--- config.mk ---
export PLATFORM = asap7
export DESIGN_NAME = fifo_rd_packer
export DESIGN_NICKNAME = d
export VERILOG_FILES = /design/src/rtl/fifo_pack_pkg.sv /design/src/rtl/fifo_pack_timer.sv /design/src/rtl/fifo_rd_packer.sv
export SDC_FILE = /design/constraint.sdc
export NUM_CORES = 1
export LEC_CHECK = 0
export ABC_AREA = 0
export BUFFER_PORTS_ARGS = -buffer_cell BUFx3_ASAP7_75t_R
export CAP_MARGIN = 10
export CORE_ASPECT_RATIO = 1.75
export CORE_MARGIN = 1.2
export CORE_UTILIZATION = 56
export CORNER = BC
export CTS_CLUSTER_DIAMETER = 30
export DETAILED_ROUTE_END_ITERATION = 6
export GPL_TIMING_DRIVEN = 1
export PLACE_DENSITY = 0.84
export SYNTH_ARGS = -nofsm -noshare
export SYNTH_HDL_FRONTEND = slang
export SYNTH_SLANG_ARGS = --single-unit
--- constraint.sdc ---
# times in ps, capacitances in fF
create_clock -name rclk -period 212 [get_ports rclk]
set_clock_uncertainty 15 [all_clocks]
set_input_delay 10.6 -clock rclk [delete_from_list [all_inputs] [get_ports rclk]]
set_output_delay 10.6 -clock rclk [all_outputs]
set_load 10 [all_outputs]
--- src/rtl/fifo_pack_pkg.sv ---
// Shared types and helpers for the FIFO read-side word packer.
// The word width comes from the DATA define; it falls back to 8 when no defines file is supplied.
`ifndef DATA
`define DATA 8
`endif

package fifo_pack_pkg;

    localparam int PACK_DEFAULT = 4;
    localparam int CNT_W        = $clog2(PACK_DEFAULT);

    typedef logic [`DATA-1:0]        word_t;
    typedef logic [PACK_DEFAULT-1:0] keep_t;

    // Mask with the low n bits set, i.e. the keep pattern of a beat holding n words.
    function automatic logic [31:0] keep_mask(input logic [31:0] n);
        return (32'd1 << n) - 32'd1;
    endfunction

endpackage

--- src/rtl/fifo_pack_timer.sv ---
// Idle timer that requests a flush of a partially filled beat.
// Only built with PACK_TIMEOUT_EN defined.
`ifdef PACK_TIMEOUT_EN
module fifo_pack_timer #(
    parameter int TIMEOUT = 16
) (
    input  logic rclk,
    input  logic rrst,
    input  logic rinc,
    input  logic cnt_zero,
    input  logic flush,
    output logic fire
);

    localparam int TW = (TIMEOUT > 2) ? $clog2(TIMEOUT) : 1;
    localparam logic [TW-1:0] TMAX = TW'(TIMEOUT - 1);

    logic [TW-1:0] tmr_reg;

    always_ff @(posedge rclk) begin
        if (rrst || rinc || cnt_zero || flush) begin
            tmr_reg <= '0;
        end else if (tmr_reg != TMAX) begin
            tmr_reg <= tmr_reg + 1'b1;
        end
    end

    assign fire = (tmr_reg == TMAX);

endmodule
`endif

--- src/rtl/fifo_rd_packer.sv ---
// Drains the async FIFO read port and packs PACK words into one valid/ready beat.
// Define PACK_TIMEOUT_EN to flush partial beats after TIMEOUT idle cycles.
`ifndef DATA
`define DATA 8
`endif

module fifo_rd_packer
    import fifo_pack_pkg::*;
#(
    parameter int DATA    = `DATA,
    parameter int PACK    = PACK_DEFAULT
`ifdef PACK_TIMEOUT_EN
    ,
    parameter int TIMEOUT = 16
`endif
) (
    input  logic                 rclk,
    input  logic                 rrst,
    input  logic                 en,
    input  logic                 rempty,
    input  logic [DATA-1:0]      rdata,
    output logic                 rinc,
    output logic [DATA*PACK-1:0] out_data,
    output logic [PACK-1:0]      out_keep,
    output logic                 out_valid,
    input  logic                 out_ready
);

    localparam int CW = (PACK == PACK_DEFAULT) ? CNT_W : $clog2(PACK);
    localparam logic [CW-1:0] LAST = CW'(PACK - 1);

    logic [CW-1:0]            cnt_reg;
    logic [DATA-1:0]          slot_reg [PACK-1];
    logic [DATA*(PACK-1)-1:0] slot_flat;
    logic [DATA*PACK-1:0]     out_data_reg;
    logic [PACK-1:0]          out_keep_reg;
    logic                     out_valid_reg;

    logic last_word;
    logic stall;
    logic load;
    logic xfer;
    logic flush;

    assign last_word = (cnt_reg == LAST);
    // Only the word completing a beat must wait for the output register.
    assign stall     = last_word && out_valid_reg && !out_ready;
    assign rinc      = en && !rempty && !rrst && !stall;
    assign load      = rinc && last_word;
    assign xfer      = out_valid_reg && out_ready;

`ifdef PACK_TIMEOUT_EN
    logic tmr_fire;

    fifo_pack_timer #(
        .TIMEOUT (TIMEOUT)
    ) u_timer (
        .rclk     (rclk),
        .rrst     (rrst),
        .rinc     (rinc),
        .cnt_zero (cnt_reg == '0),
        .flush    (flush),
        .fire     (tmr_fire)
    );

    // A read in the same cycle wins: the word is appended instead of flushing.
    assign flush = !rinc && tmr_fire && (cnt_reg != '0) && (!out_valid_reg || out_ready);
`else
    assign flush = 1'b0;
`endif

    // The final word of a beat bypasses the slots and goes straight to the output register.
    generate
        for (genvar gi = 0; gi < PACK - 1; gi++) begin : g_slot
            always_ff @(posedge rclk) begin
                if (rrst || load || flush) begin
                    slot_reg[gi] <= '0;
                end else if (rinc && (cnt_reg == CW'(gi))) begin
                    slot_reg[gi] <= rdata;
                end
            end
            assign slot_flat[gi*DATA +: DATA] = slot_reg[gi];
        end
    endgenerate

    always_ff @(posedge rclk) begin
        if (rrst || load || flush) begin
            cnt_reg <= '0;
        end else if (rinc) begin
            cnt_reg <= cnt_reg + 1'b1;
        end
    end

    always_ff @(posedge rclk) begin
        if (rrst) begin
            out_data_reg  <= '0;
            out_keep_reg  <= '0;
            out_valid_reg <= 1'b0;
        end else if (load) begin
            out_data_reg  <= {rdata, slot_flat};
            out_keep_reg  <= '1;
            out_valid_reg <= 1'b1;
        end else if (flush) begin
            out_data_reg  <= {{DATA{1'b0}}, slot_flat};
            out_keep_reg  <= PACK'(keep_mask(32'(cnt_reg)));
            out_valid_reg <= 1'b1;
        end else if (xfer) begin
            out_valid_reg <= 1'b0;
        end
    end

    assign out_data  = out_data_reg;
    assign out_keep  = out_keep_reg;
    assign out_valid = out_valid_reg;

endmodule

# --- Word level (Yosys, flattened, before mapping) ---
# Memories as Yosys holds them, arrays and structs flattened. A register that Yosys moved wholly into a read port is not among the register bits.
# Cells that the tools add are included.
op_classes:
  addsub: 1
  n_eq_ne: 3
  muxes: 18
  bitwise_logic: 3
  reduce_logical: 17
op_table:
  columns: ["op", "count"]
  rows:
  - ["$mux 32", 1]
  - ["$mux 8", 3]
  - ["$mux 1", 13]
  - ["$logic_and 1x1->1", 10]
  - ["$eq 2x2->1 const B", 2]
  - ["$logic_not 1->1", 4]
  - ["$mux 4", 1]
  - ["$or 1x1->1", 3]
  - ["$add 2x1->2 const B", 1]
  - ["$eq 2x1->1 const B", 1]
  - ["$logic_not 2->1", 1]
  - ["$reduce_bool 2->1", 1]
  - ["$logic_or 1x1->1", 1]
totals:
  reg_bits: 39
  ram_bits: 24
  inputBits: 13
  wordCells: 47
  mem_count: 1
mem_list:
  columns: ["name", "depth", "width", "read_ports", "rd_ports_with_merged_regs", "write_ports", "line_no", "rtl"]
  rows:
  - ["slot_reg", 3, 8, 3, 3, 3, "fifo_rd_packer.sv:33", "logic [DATA-1:0] slot_reg [PACK-1];"]

# --- Depth between registers and ports, before layout ---
# Gate-level depths: netlist of run 1.
logic_depth:
  word_depth: 10
  depth_mapped: 7
  mapped_depth_nobuf: 4

# --- Least setup slack after synthesis of run 1 ---
# No wires, ideal clock.
synth_timing:
  path_type: "flip-flop to flip-flop"
  from: "reg cnt_reg[0]"
  to: "reg out_data_reg[26], in the netlist out_data[26]"
  t_arrival_ps: 145.5
  required_ps: 181.8
  path_slack_ps: 36.3
  path_stages_with_launch: 7
  n_path_buf: 2
  synth_period_minus_slack_ps: 175.7
  path_cell_list: "DFFHQNx1 > INVx1 > AND4x1 > BUFx6f > BUFx4f > AO21x1 > OA211x2"
synth_via:
  elab_chain_cells: 6
synth_lines:
  columns: ["item", "line_no", "rtl"]
  rows:
  - ["from (decl)", "fifo_rd_packer.sv:32", "logic [CW-1:0] cnt_reg;"]
  - ["from (signal assigned)", "fifo_rd_packer.sv:90", "cnt_reg <= cnt_reg + 1'b1;"]
  - ["$eq 2x2->1 *", "fifo_rd_packer.sv:45", "assign last_word = (cnt_reg == LAST);"]
  - ["$logic_and 1x1->1 (2 in series)", "fifo_rd_packer.sv:47", "assign stall = last_word && out_valid_reg && !out_ready;"]
  - ["$logic_not 1->1", "fifo_rd_packer.sv:48", "assign rinc = en && !rempty && !rrst && !stall;"]
  - ["$logic_and 1x1->1", "fifo_rd_packer.sv:48", null]
  - ["$logic_and 1x1->1 *", "fifo_rd_packer.sv:49", "assign load = rinc && last_word;"]
  - ["to (signal assigned)", "fifo_rd_packer.sv:100", "out_data_reg <= {rdata, slot_flat};"]
  - ["to (signal assigned)", "fifo_rd_packer.sv:104", "out_data_reg <= {{DATA{1'b0}}, slot_flat};"]
  - ["to (decl)", "fifo_rd_packer.sv:35", "logic [DATA*PACK-1:0] out_data_reg;"]
# Mark *: on every way between the ends. The rest lies on a longest branch, timed or not.
# A chain may end at the register's enable or synchronous reset.

# --- Worst setup path in the final report of run 1 ---
layout_timing:
  from: "reg cnt_reg[1]"
  to: "out rinc"
layout_via:
  elab_chain_cells: 5
layout_lines:
  columns: ["item", "line_no", "rtl"]
  rows:
  - ["$eq 2x2->1", "fifo_rd_packer.sv:45", null]
  - ["$logic_and 1x1->1 (2 in series)", "fifo_rd_packer.sv:47", null]
  - ["$logic_not 1->1", "fifo_rd_packer.sv:48", null]
  - ["$logic_and 1x1->1", "fifo_rd_packer.sv:48", null]
  - ["to (decl)", "fifo_rd_packer.sv:22", "output logic rinc,"]
# Every way passes these cells.

==> reports/qor.yml, run 1 <==
final_cells: 417
ys_warn_count: 3
min_to: "slot_reg[0][0]"
cts_setup_buffers: 0
core_um2: 61.50
drc: 0
rr_worst_depth: 5
r2r_end: "out_data[31]"
antennaDiodeCount: 0
maxCapViolCount: 0
critPathMostFrequentCell: "BUFx3"
wirelength_um: 685
clk_pin_slew_ps: 21
syn_inst: 251
synth_compound_area_share_pct: 26.37
timing.setup.tns_ps: 0
setup_viol: 0
drv_slew: 0
largest_register_ffs: 32
hp-start: "rdata[0]"
firstDrtPassIters: 2
vias: 2595
hpwl_um: 442.5
final_util_pct: 73.59
relSlewSlack_pct: 70.72
synth_fa_ha_area_share_pct: 0
portBuffers: 50
die_y_um: 12.97
start_kind: "register"
p_per_area_nw_per_um2: 17000
cts-root-buf: "BUFx2"
worstPathRequired_ps: 186
fmax_mhz: 4929
yosysSeqAreaShare_pct: 48.98
rsz0062_at_grt: "false"
p_leak_nw: 27.11
finalHoldViolCount: 0
drive_gt1_share_pct: 37.24
synth_seq_cells: 60
worst-setup-path-type: "reg -> out"
syn-num-nets: 264
crit_arrival_ps: 177
synth_cell_type_count: 22
start_util_pct: 58.08
overflow: 0
syn_avg_cell_area_um2: 0.1423
numCtsBuffers: 9
die-area_um2: 109.4
gp_congestion: 0.4809
final_common_cell: "DFFHQNx1"
netlist_area_um2: 35.72
cts_tree: "done"
status: "complete, no violations"
synth_simple_gate_area_share_pct: 12.78
cp_slowest_stage_delay_ps: 40
hold_slack_ps: 2.456
period_share_pct: 95.70
ctsResizeCount: 0
fin_crit_ps: 202.9
clock_latency_ps: 44
dp.cells: 363
path_max_fanout: 11
p_total_uw: 769.4
cts.sink_count: 60
end_kind: "output pin"
drtIter0Drc: 50
viasPerCell: 6.223
track_usage_pct: 8.328
grt_max_degree: 45
h-tree-depth: 3
first_global_vias: 2482
holdPathStages: 5
grt_pass1_wl_um: 1126
nets: 350
peakVddDrop_v: 0.003880
syn_to_final_growth_pct: 26.69
cts_buffer_depth: 2
final_cell_mix: "DFFHQNx1 (60), BUFx3 (56), BUFx2 (49)"
tightestPinTransition_ps: 93.71
ios: 51
rrSetupSlack_ps: 10
slowest_stage: "DFFHQNx1"
num_rows: 38
drt.antenna.violating_nets: 0
min_path_type: "in -> reg"
r2r_start: "cnt_reg[0]"
synth_xor_area_share_pct: 0
wire_per_inst_um: 1.643
crit_chain: "BUFx3 > OR3x1 > OA21x2 > BUFx3"
die_x_um: 8.437
synth_comb_area_leader: "compound AO/OA/AOI/OAI gates"
## cell families after synthesis
| family | after synthesis |
|---|---|
| buffers and inverters | 69 |
| AOI/OAI and AO/OA | 71 |
| DFF | 60 |
| and+or+nand+nor | 51 |
## stage by stage
step                      area, um^2  setup slack, ps
after CTS                      45.26            7.103
final                          45.26            9.117
after detailed placement       40.98            11.56
after global routing           45.26            2.049
after global placement         40.98            15.54
after floorplan                35.72            36.30
## per-layer routing
layer | vias to the layer above | track usage, % | wire length [um]
M5 | 0 | 4.220 | 34
M4 | 43 | 2.984 | 67
M3 | 163 | 17.82 | 373
M1 | 1044 | - | -
M7 | - | 0 | 0
M2 | 1345 | 15.63 | 210
M6 | 0 | 0 | 0
## critical path: cells and delay by family (launching register included)
family	cells	cell delay (ps)
buffers and inverters	2	41
flip-flops	1	40
AND/OR/NAND/NOR	1	29
AO/OA/AOI/OAI	1	21
## cell type report
class	count	area [um^2]
clock buffers	15	1.429
fillers	269	16.24
inverters	47	2.100
multi-input cells	122	13.98
flip-flops and latches	60	17.50
well taps	76	2.216
repair buffers	97	8.034
## power breakdown
group          internal, mW  switching [mW]  total (mW)
clock                 0.139           0.147       0.285
combinational        0.0237          0.0276      0.0513
sequential            0.430         0.00315       0.433
## how the worst max path moves through the flow
stage	from	to	slack (ps)	depth (start not counted)
3_3_place_gp	cnt_reg[0]	out_data[24]	16	5
2_1_floorplan	cnt_reg[0]	out_data[26]	36	6
6_report	cnt_reg[1]	rinc	9	4
5_1_grt	cnt_reg[1]	rinc	2	4
3_5_place_dp	cnt_reg[0]	out_data[31]	12	5
4_1_cts	cnt_reg[1]	rinc	7	4
## cells in the mapped netlist, drive strengths merged
master	instances	share of area, %
AND2	1	0.24
AOI211	24	12
OR4	2	0.57
OR2	1	0.24
OA21	2	0.57
AOI21	4	1.3
AND4	1	0.29
NAND2	2	0.65
INV	47	5.9
NOR2	16	3.9
OA211	9	2.9
BUF	22	6.0
AO21	8	2.0
DFFHQN	60	49
AO32	24	7.8
OR3	1	0.24
AND3	27	6.6
## timing repair
item,in CTS,in global routing
hold endpoints to repair,59,0
hold buffers,39,0
endpoints found under the setup margin,0,0
(Power assumes the default switching activity.)
==> inputs of run 2 (changes only) <==
Settings changed: CELL_PAD_IN_SITES_DETAIL_PLACEMENT set to 2, CELL_PAD_IN_SITES_GLOBAL_PLACEMENT set to 2, CORE_UTILIZATION 56 to 37.
==> reports/qor.yml, run 2 (synthesis results as in run 1) <==
status: "complete, no violations"
clk_pin_slew_ps: 15  # -6 ps
cp.buffers_inverters: 3  # +1
grt_pass1_wl_um: 1477  # +31%
min_path_type: "in -> reg"
syn_to_final_growth_pct: 29.71
worstPathRequired_ps: 240  # +54 ps
largest_register_ffs: 32  # unchanged
drt.antenna.violating_nets: 0  # unchanged
multi_input_area_um2: 14.00  # +0.10%
m4_length_um: 57  # -15%
track_usage_pct: 7.850  # -0.48 points
drive_gt1_share_pct: 38.08  # +0.84 points
die_y_um: 15.40  # +19%
crit_chain: "INVx1 > AND4x1 > NAND2x2 > BUFx6f > AO32x1 > BUFx2"
cp_top_family: "buffers and inverters"
period_share_pct: 96.99  # +1.3 points
end_kind: "register"
fillers: 601  # +120%
peakVddDrop_v: 0.002873  # -26%
portBuffers: 50  # unchanged
path_max_fanout: 26  # +15
p_leak_nw: 27.97  # +3.1%
drv_slew: 0  # unchanged
fmax_mhz: 4864  # -1.3%
wire_per_inst_um: 2.189  # +33%
num_rows: 47  # +24%
numCtsBuffers: 9  # unchanged
setup_viol: 0  # unchanged
firstDrtPassIters: 3  # +1
wirelength_um: 959  # +40%
worst-setup-path-type: "reg -> reg"
maxCapViolCount: 0  # unchanged
p_total_uw: 825.9  # +7.3%
start_kind: "register"
cts-root-buf: "BUFx4"
dp.cells: 379  # +4.4%
nets: 352  # +0.57%
final_util_pct: 49.72  # -24 points
rsz0062_at_grt: "false"
tightestPinTransition_ps: 125.2  # +31.50 ps
grt_max_degree: 45  # unchanged
first_global_vias: 2743  # +11%
clock_latency_ps: 46  # +2 ps
highest_layer: "M5"
cp_slowest_stage_delay_ps: 45  # +5 ps
final_common_cell: "DFFHQNx1"
die-area_um2: 151.3  # +38%
cts_buffer_depth: 2  # unchanged
die_x_um: 9.827  # +16%
core_um2: 93.20  # +52%
seqCellArea_um2: 17.50  # unchanged
antennaDiodeCount: 0  # unchanged
relSlewSlack_pct: 60.87  # -9.8 points
hpwl_um: 545  # +23%
cts_tree: "done"
p_per_area_nw_per_um2: 17820  # +4.8%
drtIter0Drc: 25  # -50%
viasPerCell: 6.132  # -1.5%
drc: 0  # unchanged
overflow: 0  # unchanged
ios: 51  # unchanged
gp_congestion: 0.5071  # +5.4%
crit_arrival_ps: 234  # +56 ps
timing.setup.tns_ps: 0  # unchanged
vias: 2686  # +3.5%
slowest_stage: "DFFHQNx1"
wl_m2_um: 322  # +53%
wl_m3_um: 539  # +45%
final_cell_mix: "DFFHQNx1 (60), BUFx3 (53), INVx1 (46)"
final_cells: 438  # +5.0%
fin_crit_ps: 205.6  # +2.727 ps
hold_slack_ps: 2.785  # +0.3288 ps
start_util_pct: 38.33  # -20 points
h-tree-depth: 3  # unchanged
cts.sink_count: 60  # unchanged
finalHoldViolCount: 0  # unchanged
==> run 2: layout make-up <==
| type | count | area share (%) |
|---|---|---|
| sequential | 60 | 37.76 |
| multi-input combinational | 122 | 30.21 |
| timing repair buffer | 99 | 17.87 |
| tap | 94 | 5.916 |
| inverter | 47 | 4.531 |
| clock buffer | 16 | 3.713 |
==> run 2: routing by layer <==
| layer | track usage, % | vias to the layer above |
|---|---|---|
| M4 | 2.826 | 39 |
| M7 | 0 | - |
| M6 | 0 | 0 |
| M3 | 17.76 | 129 |
| M5 | 3.235 | 0 |
| M2 | 13.99 | 1469 |
| M1 | - | 1049 |
==> run 2: repair_timing <==
action	4_1_cts	5_1_grt
hold endpoints to repair	39	0
gates resized for setup	0	2
setup endpoints to repair	0	1
hold buffers	42	0
setup buffers	0	1
==> run 2: path summary, 6_finish.rpt <==
| path | cells past startpoint | slack, ps | startpoint | endpoint |
|---|---|---|---|---|
| hold / removal | 5 | 3 | rdata[7] | slot_reg[2][7] |
| hold reg to reg | 1 | 25 | out_data[15] | out_data[15] |
| setup reg to reg | 6 | 6 | cnt_reg[0] | slot_reg[0][4] |
| setup / recovery | 6 | 6 | cnt_reg[0] | slot_reg[0][4] |
==> run 2: power by group <==
group          leakage, nW  internal (mW)  switching (mW)
Sequential            9.89          0.432         0.00343
Clock                 1.30          0.184           0.153
Combinational         16.8         0.0235          0.0296
==> run 2: worst min-delay path, cell delays in order <==
cell and delay (ps):
BUFx2 10, BUFx2 12, BUFx3 11, BUFx2 15, AO32x1 15
==> run 2: stage by stage <==
step,cell area [um^2],worst slack [ps]
after floorplan,35.72,36.30
after global placement,41.39,17.53
after detailed placement,41.39,11.94
after CTS,46.17,4.817
after global routing,46.34,3.050
final,46.34,6.390
==> inputs of run 3 (changes only) <==
--- a/config.mk
+++ b/config.mk
@@ -13,10 +13,10 @@
 export CORE_ASPECT_RATIO = 1.75
 export CORE_MARGIN = 1.2
-export CORE_UTILIZATION = 37
+export CORE_UTILIZATION = 30
 export CORNER = BC
 export CTS_CLUSTER_DIAMETER = 30
 export DETAILED_ROUTE_END_ITERATION = 6
 export GPL_TIMING_DRIVEN = 1
-export PLACE_DENSITY = 0.84
+export PLACE_DENSITY = 0.71
 export SYNTH_ARGS = -nofsm -noshare
 export SYNTH_HDL_FRONTEND = slang
==> constraint.sdc (replaced) <==
# times in ps, capacitances in fF
create_clock -name rclk -period 212 [get_ports rclk]
set_clock_uncertainty 15 [all_clocks]
set_input_delay 31.8 -clock rclk [delete_from_list [all_inputs] [get_ports rclk]]
set_output_delay 31.8 -clock rclk [all_outputs]
set_load 10 [all_outputs]
==> reports/qor.yml, run 3 (synthesis results as in run 1) <==
status: "complete, no violations"
fin_crit_ps: 205.7  # +0.07287 ps
finalHoldViolCount: 0  # unchanged
p_sw_uw: 181.3  # -2.5%
hpwl_um: 582.9  # +7.0%
end_kind: "output pin"
wl_m2_um: 305  # -5.3%
cp.buffers_inverters: 1  # -2
fmax_mhz: 4862  # about the same
relSlewSlack_pct: 61.93  # +1.1 points
power_frac_comb_pct: 6.2  # -0.2 points
track_usage_pct: 6.118  # -1.7 points
start_util_pct: 31.20  # -7.1 points
switching_share_pct: 23.13  # +0.63 points
syn_to_final_growth_pct: 26.86
grt_pass1_wl_um: 1346  # -8.9%
tightestPinTransition_ps: 121.8  # -3.383 ps
final_cell_mix: "DFFHQNx1 (60), BUFx3 (59), INVx1 (46)"
drc: 0  # unchanged
clk_pin_slew_ps: 15  # about the same
setup_viol: 0  # unchanged
maxCapViolCount: 0  # unchanged
peakVddDrop_v: 0.003410  # +19%
grt_max_degree: 45  # unchanged
drt.antenna.violating_nets: 0  # unchanged
worst-setup-path-type: "reg -> out"
nets: 338  # -4.0%
worstPathRequired_ps: 165  # -75 ps
clockPowerShare_pct: 38.2  # -2.6 points
firstDrtPassIters: 4  # +1
min_path_type: "in -> reg"
clock_latency_ps: 46  # about the same
viasPerCell: 5.940  # -3.1%
cts_buffer_depth: 2  # unchanged
path_max_fanout: 3  # -88%
largest_register_ffs: 32  # unchanged
cp_top_family: "flip-flops"
wl_m3_um: 468  # -13%
drv_slew: 0  # unchanged
start_kind: "register"
cts.sink_count: 60  # unchanged
p_seq_share_pct: 55.6  # +2.8 points
p_leak_nw: 26.79  # -4.2%
m4_length_um: 38  # -33%
final_common_cell: "DFFHQNx1"
die-area_um2: 179.2  # +18%
crit_arrival_ps: 159  # -75 ps
ios: 51  # unchanged
num_rows: 52  # +11%
numCtsBuffers: 9  # unchanged
p_per_area_nw_per_um2: 17300  # -3.0%
core_um2: 114.5  # +23%
portBuffers: 50  # unchanged
drtIter0Drc: 51  # +100%
timing.setup.tns_ps: 0  # unchanged
first_global_vias: 2585  # -5.8%
wirelength_um: 851  # -11%
die_x_um: 10.65  # +8.4%
cp_slowest_stage_delay_ps: 40  # -5 ps
hold_slack_ps: 2.764  # -0.02172 ps
multi_input_area_um2: 14.00  # unchanged
overflow: 0  # unchanged
seqCellArea_um2: 17.50  # unchanged
gp_congestion: 0.5015  # -1.1%
slowest_stage: "DFFHQNx1"
fillers: 690  # +15%
antennaDiodeCount: 0  # unchanged
power.internal_uw: 602.5  # -5.9%
vias: 2572  # -4.2%
cts-root-buf: "BUFx4"
period_share_pct: 97.02  # about the same
wire_per_inst_um: 1.965  # -10%
cts_tree: "done"
final_util_pct: 39.58  # -10 points
crit_chain: "OR3x2 > OA21x2 > BUFx3"
h-tree-depth: 3  # unchanged
die_y_um: 16.83  # +9.3%
drive_gt1_share_pct: 35.26  # -2.8 points
run 3: worst paths after layout:
kind	startpoint	endpoint	slack [ps]	cells after the start
max	out_valid	rinc	6	3
min	rrst	out_valid	3	3
max reg2reg	cnt_reg[0]	slot_reg[1][4]	16	5
min reg2reg	out_keep[0]	out_keep[0]	22	1
run 3: area by class of cell:
cell class                 instances  area share, %
multi-input combinational        122          30.89
tap                              104          6.692
inverter                          47          4.633
timing repair buffer              85          15.89
clock inverter                     1         0.1609
clock buffer                      14          3.121
sequential                        60          38.61
run 3: stage by stage:
stage	cell area [um^2]	power (mW)	cells	setup WS (ps)
5_1_grt	45.31	0.8046	433	-0.1220
2_1_floorplan	35.72	0.4748	251	36.30
3_5_place_dp	41.89	0.4885	392	15.20
4_1_cts	45.08	0.7869	430	1.372
3_3_place_gp	41.89	0.4880	392	21.11
6_report	45.31	0.7838	433	6.317
run 3: worst min-delay path, delay by kind of cell:
| family | cells | cell delay [ps] |
|---|---|---|
| buffers and inverters | 2 | 31 |
| AOI/OAI and AO/OA | 1 | 10 |
run 3: repair_timing:
action | 4_1_cts | 5_1_grt
endpoints found under the hold margin | 33 | 2
pin swaps | 0 | 0
gates cloned | 0 | 0
gates resized for setup | 1 | 0
hold buffers | 22 | 2
endpoints found under the setup margin | 1 | 1
setup buffers | 1 | 1
run 3: layer usage:
metal,vias up,GRT usage [%],part of all wire [%]
M2,1408,11.42,36
M7,-,0,0
M3,107,13.42,55
M5,0,2.577,4.5
M4,37,2.140,4.5
M1,1020,-,-
M6,0,0,0
run 3: power groups by stage:
stage,logic [mW],clock network [mW],registers (mW)
2_1_floorplan,0.0249,0,0.450
3_3_place_gp,0.0378,0,0.450
3_5_place_dp,0.0381,0,0.450
4_1_cts,0.0481,0.303,0.436
5_1_grt,0.0510,0.318,0.435
6_report,0.0486,0.300,0.436
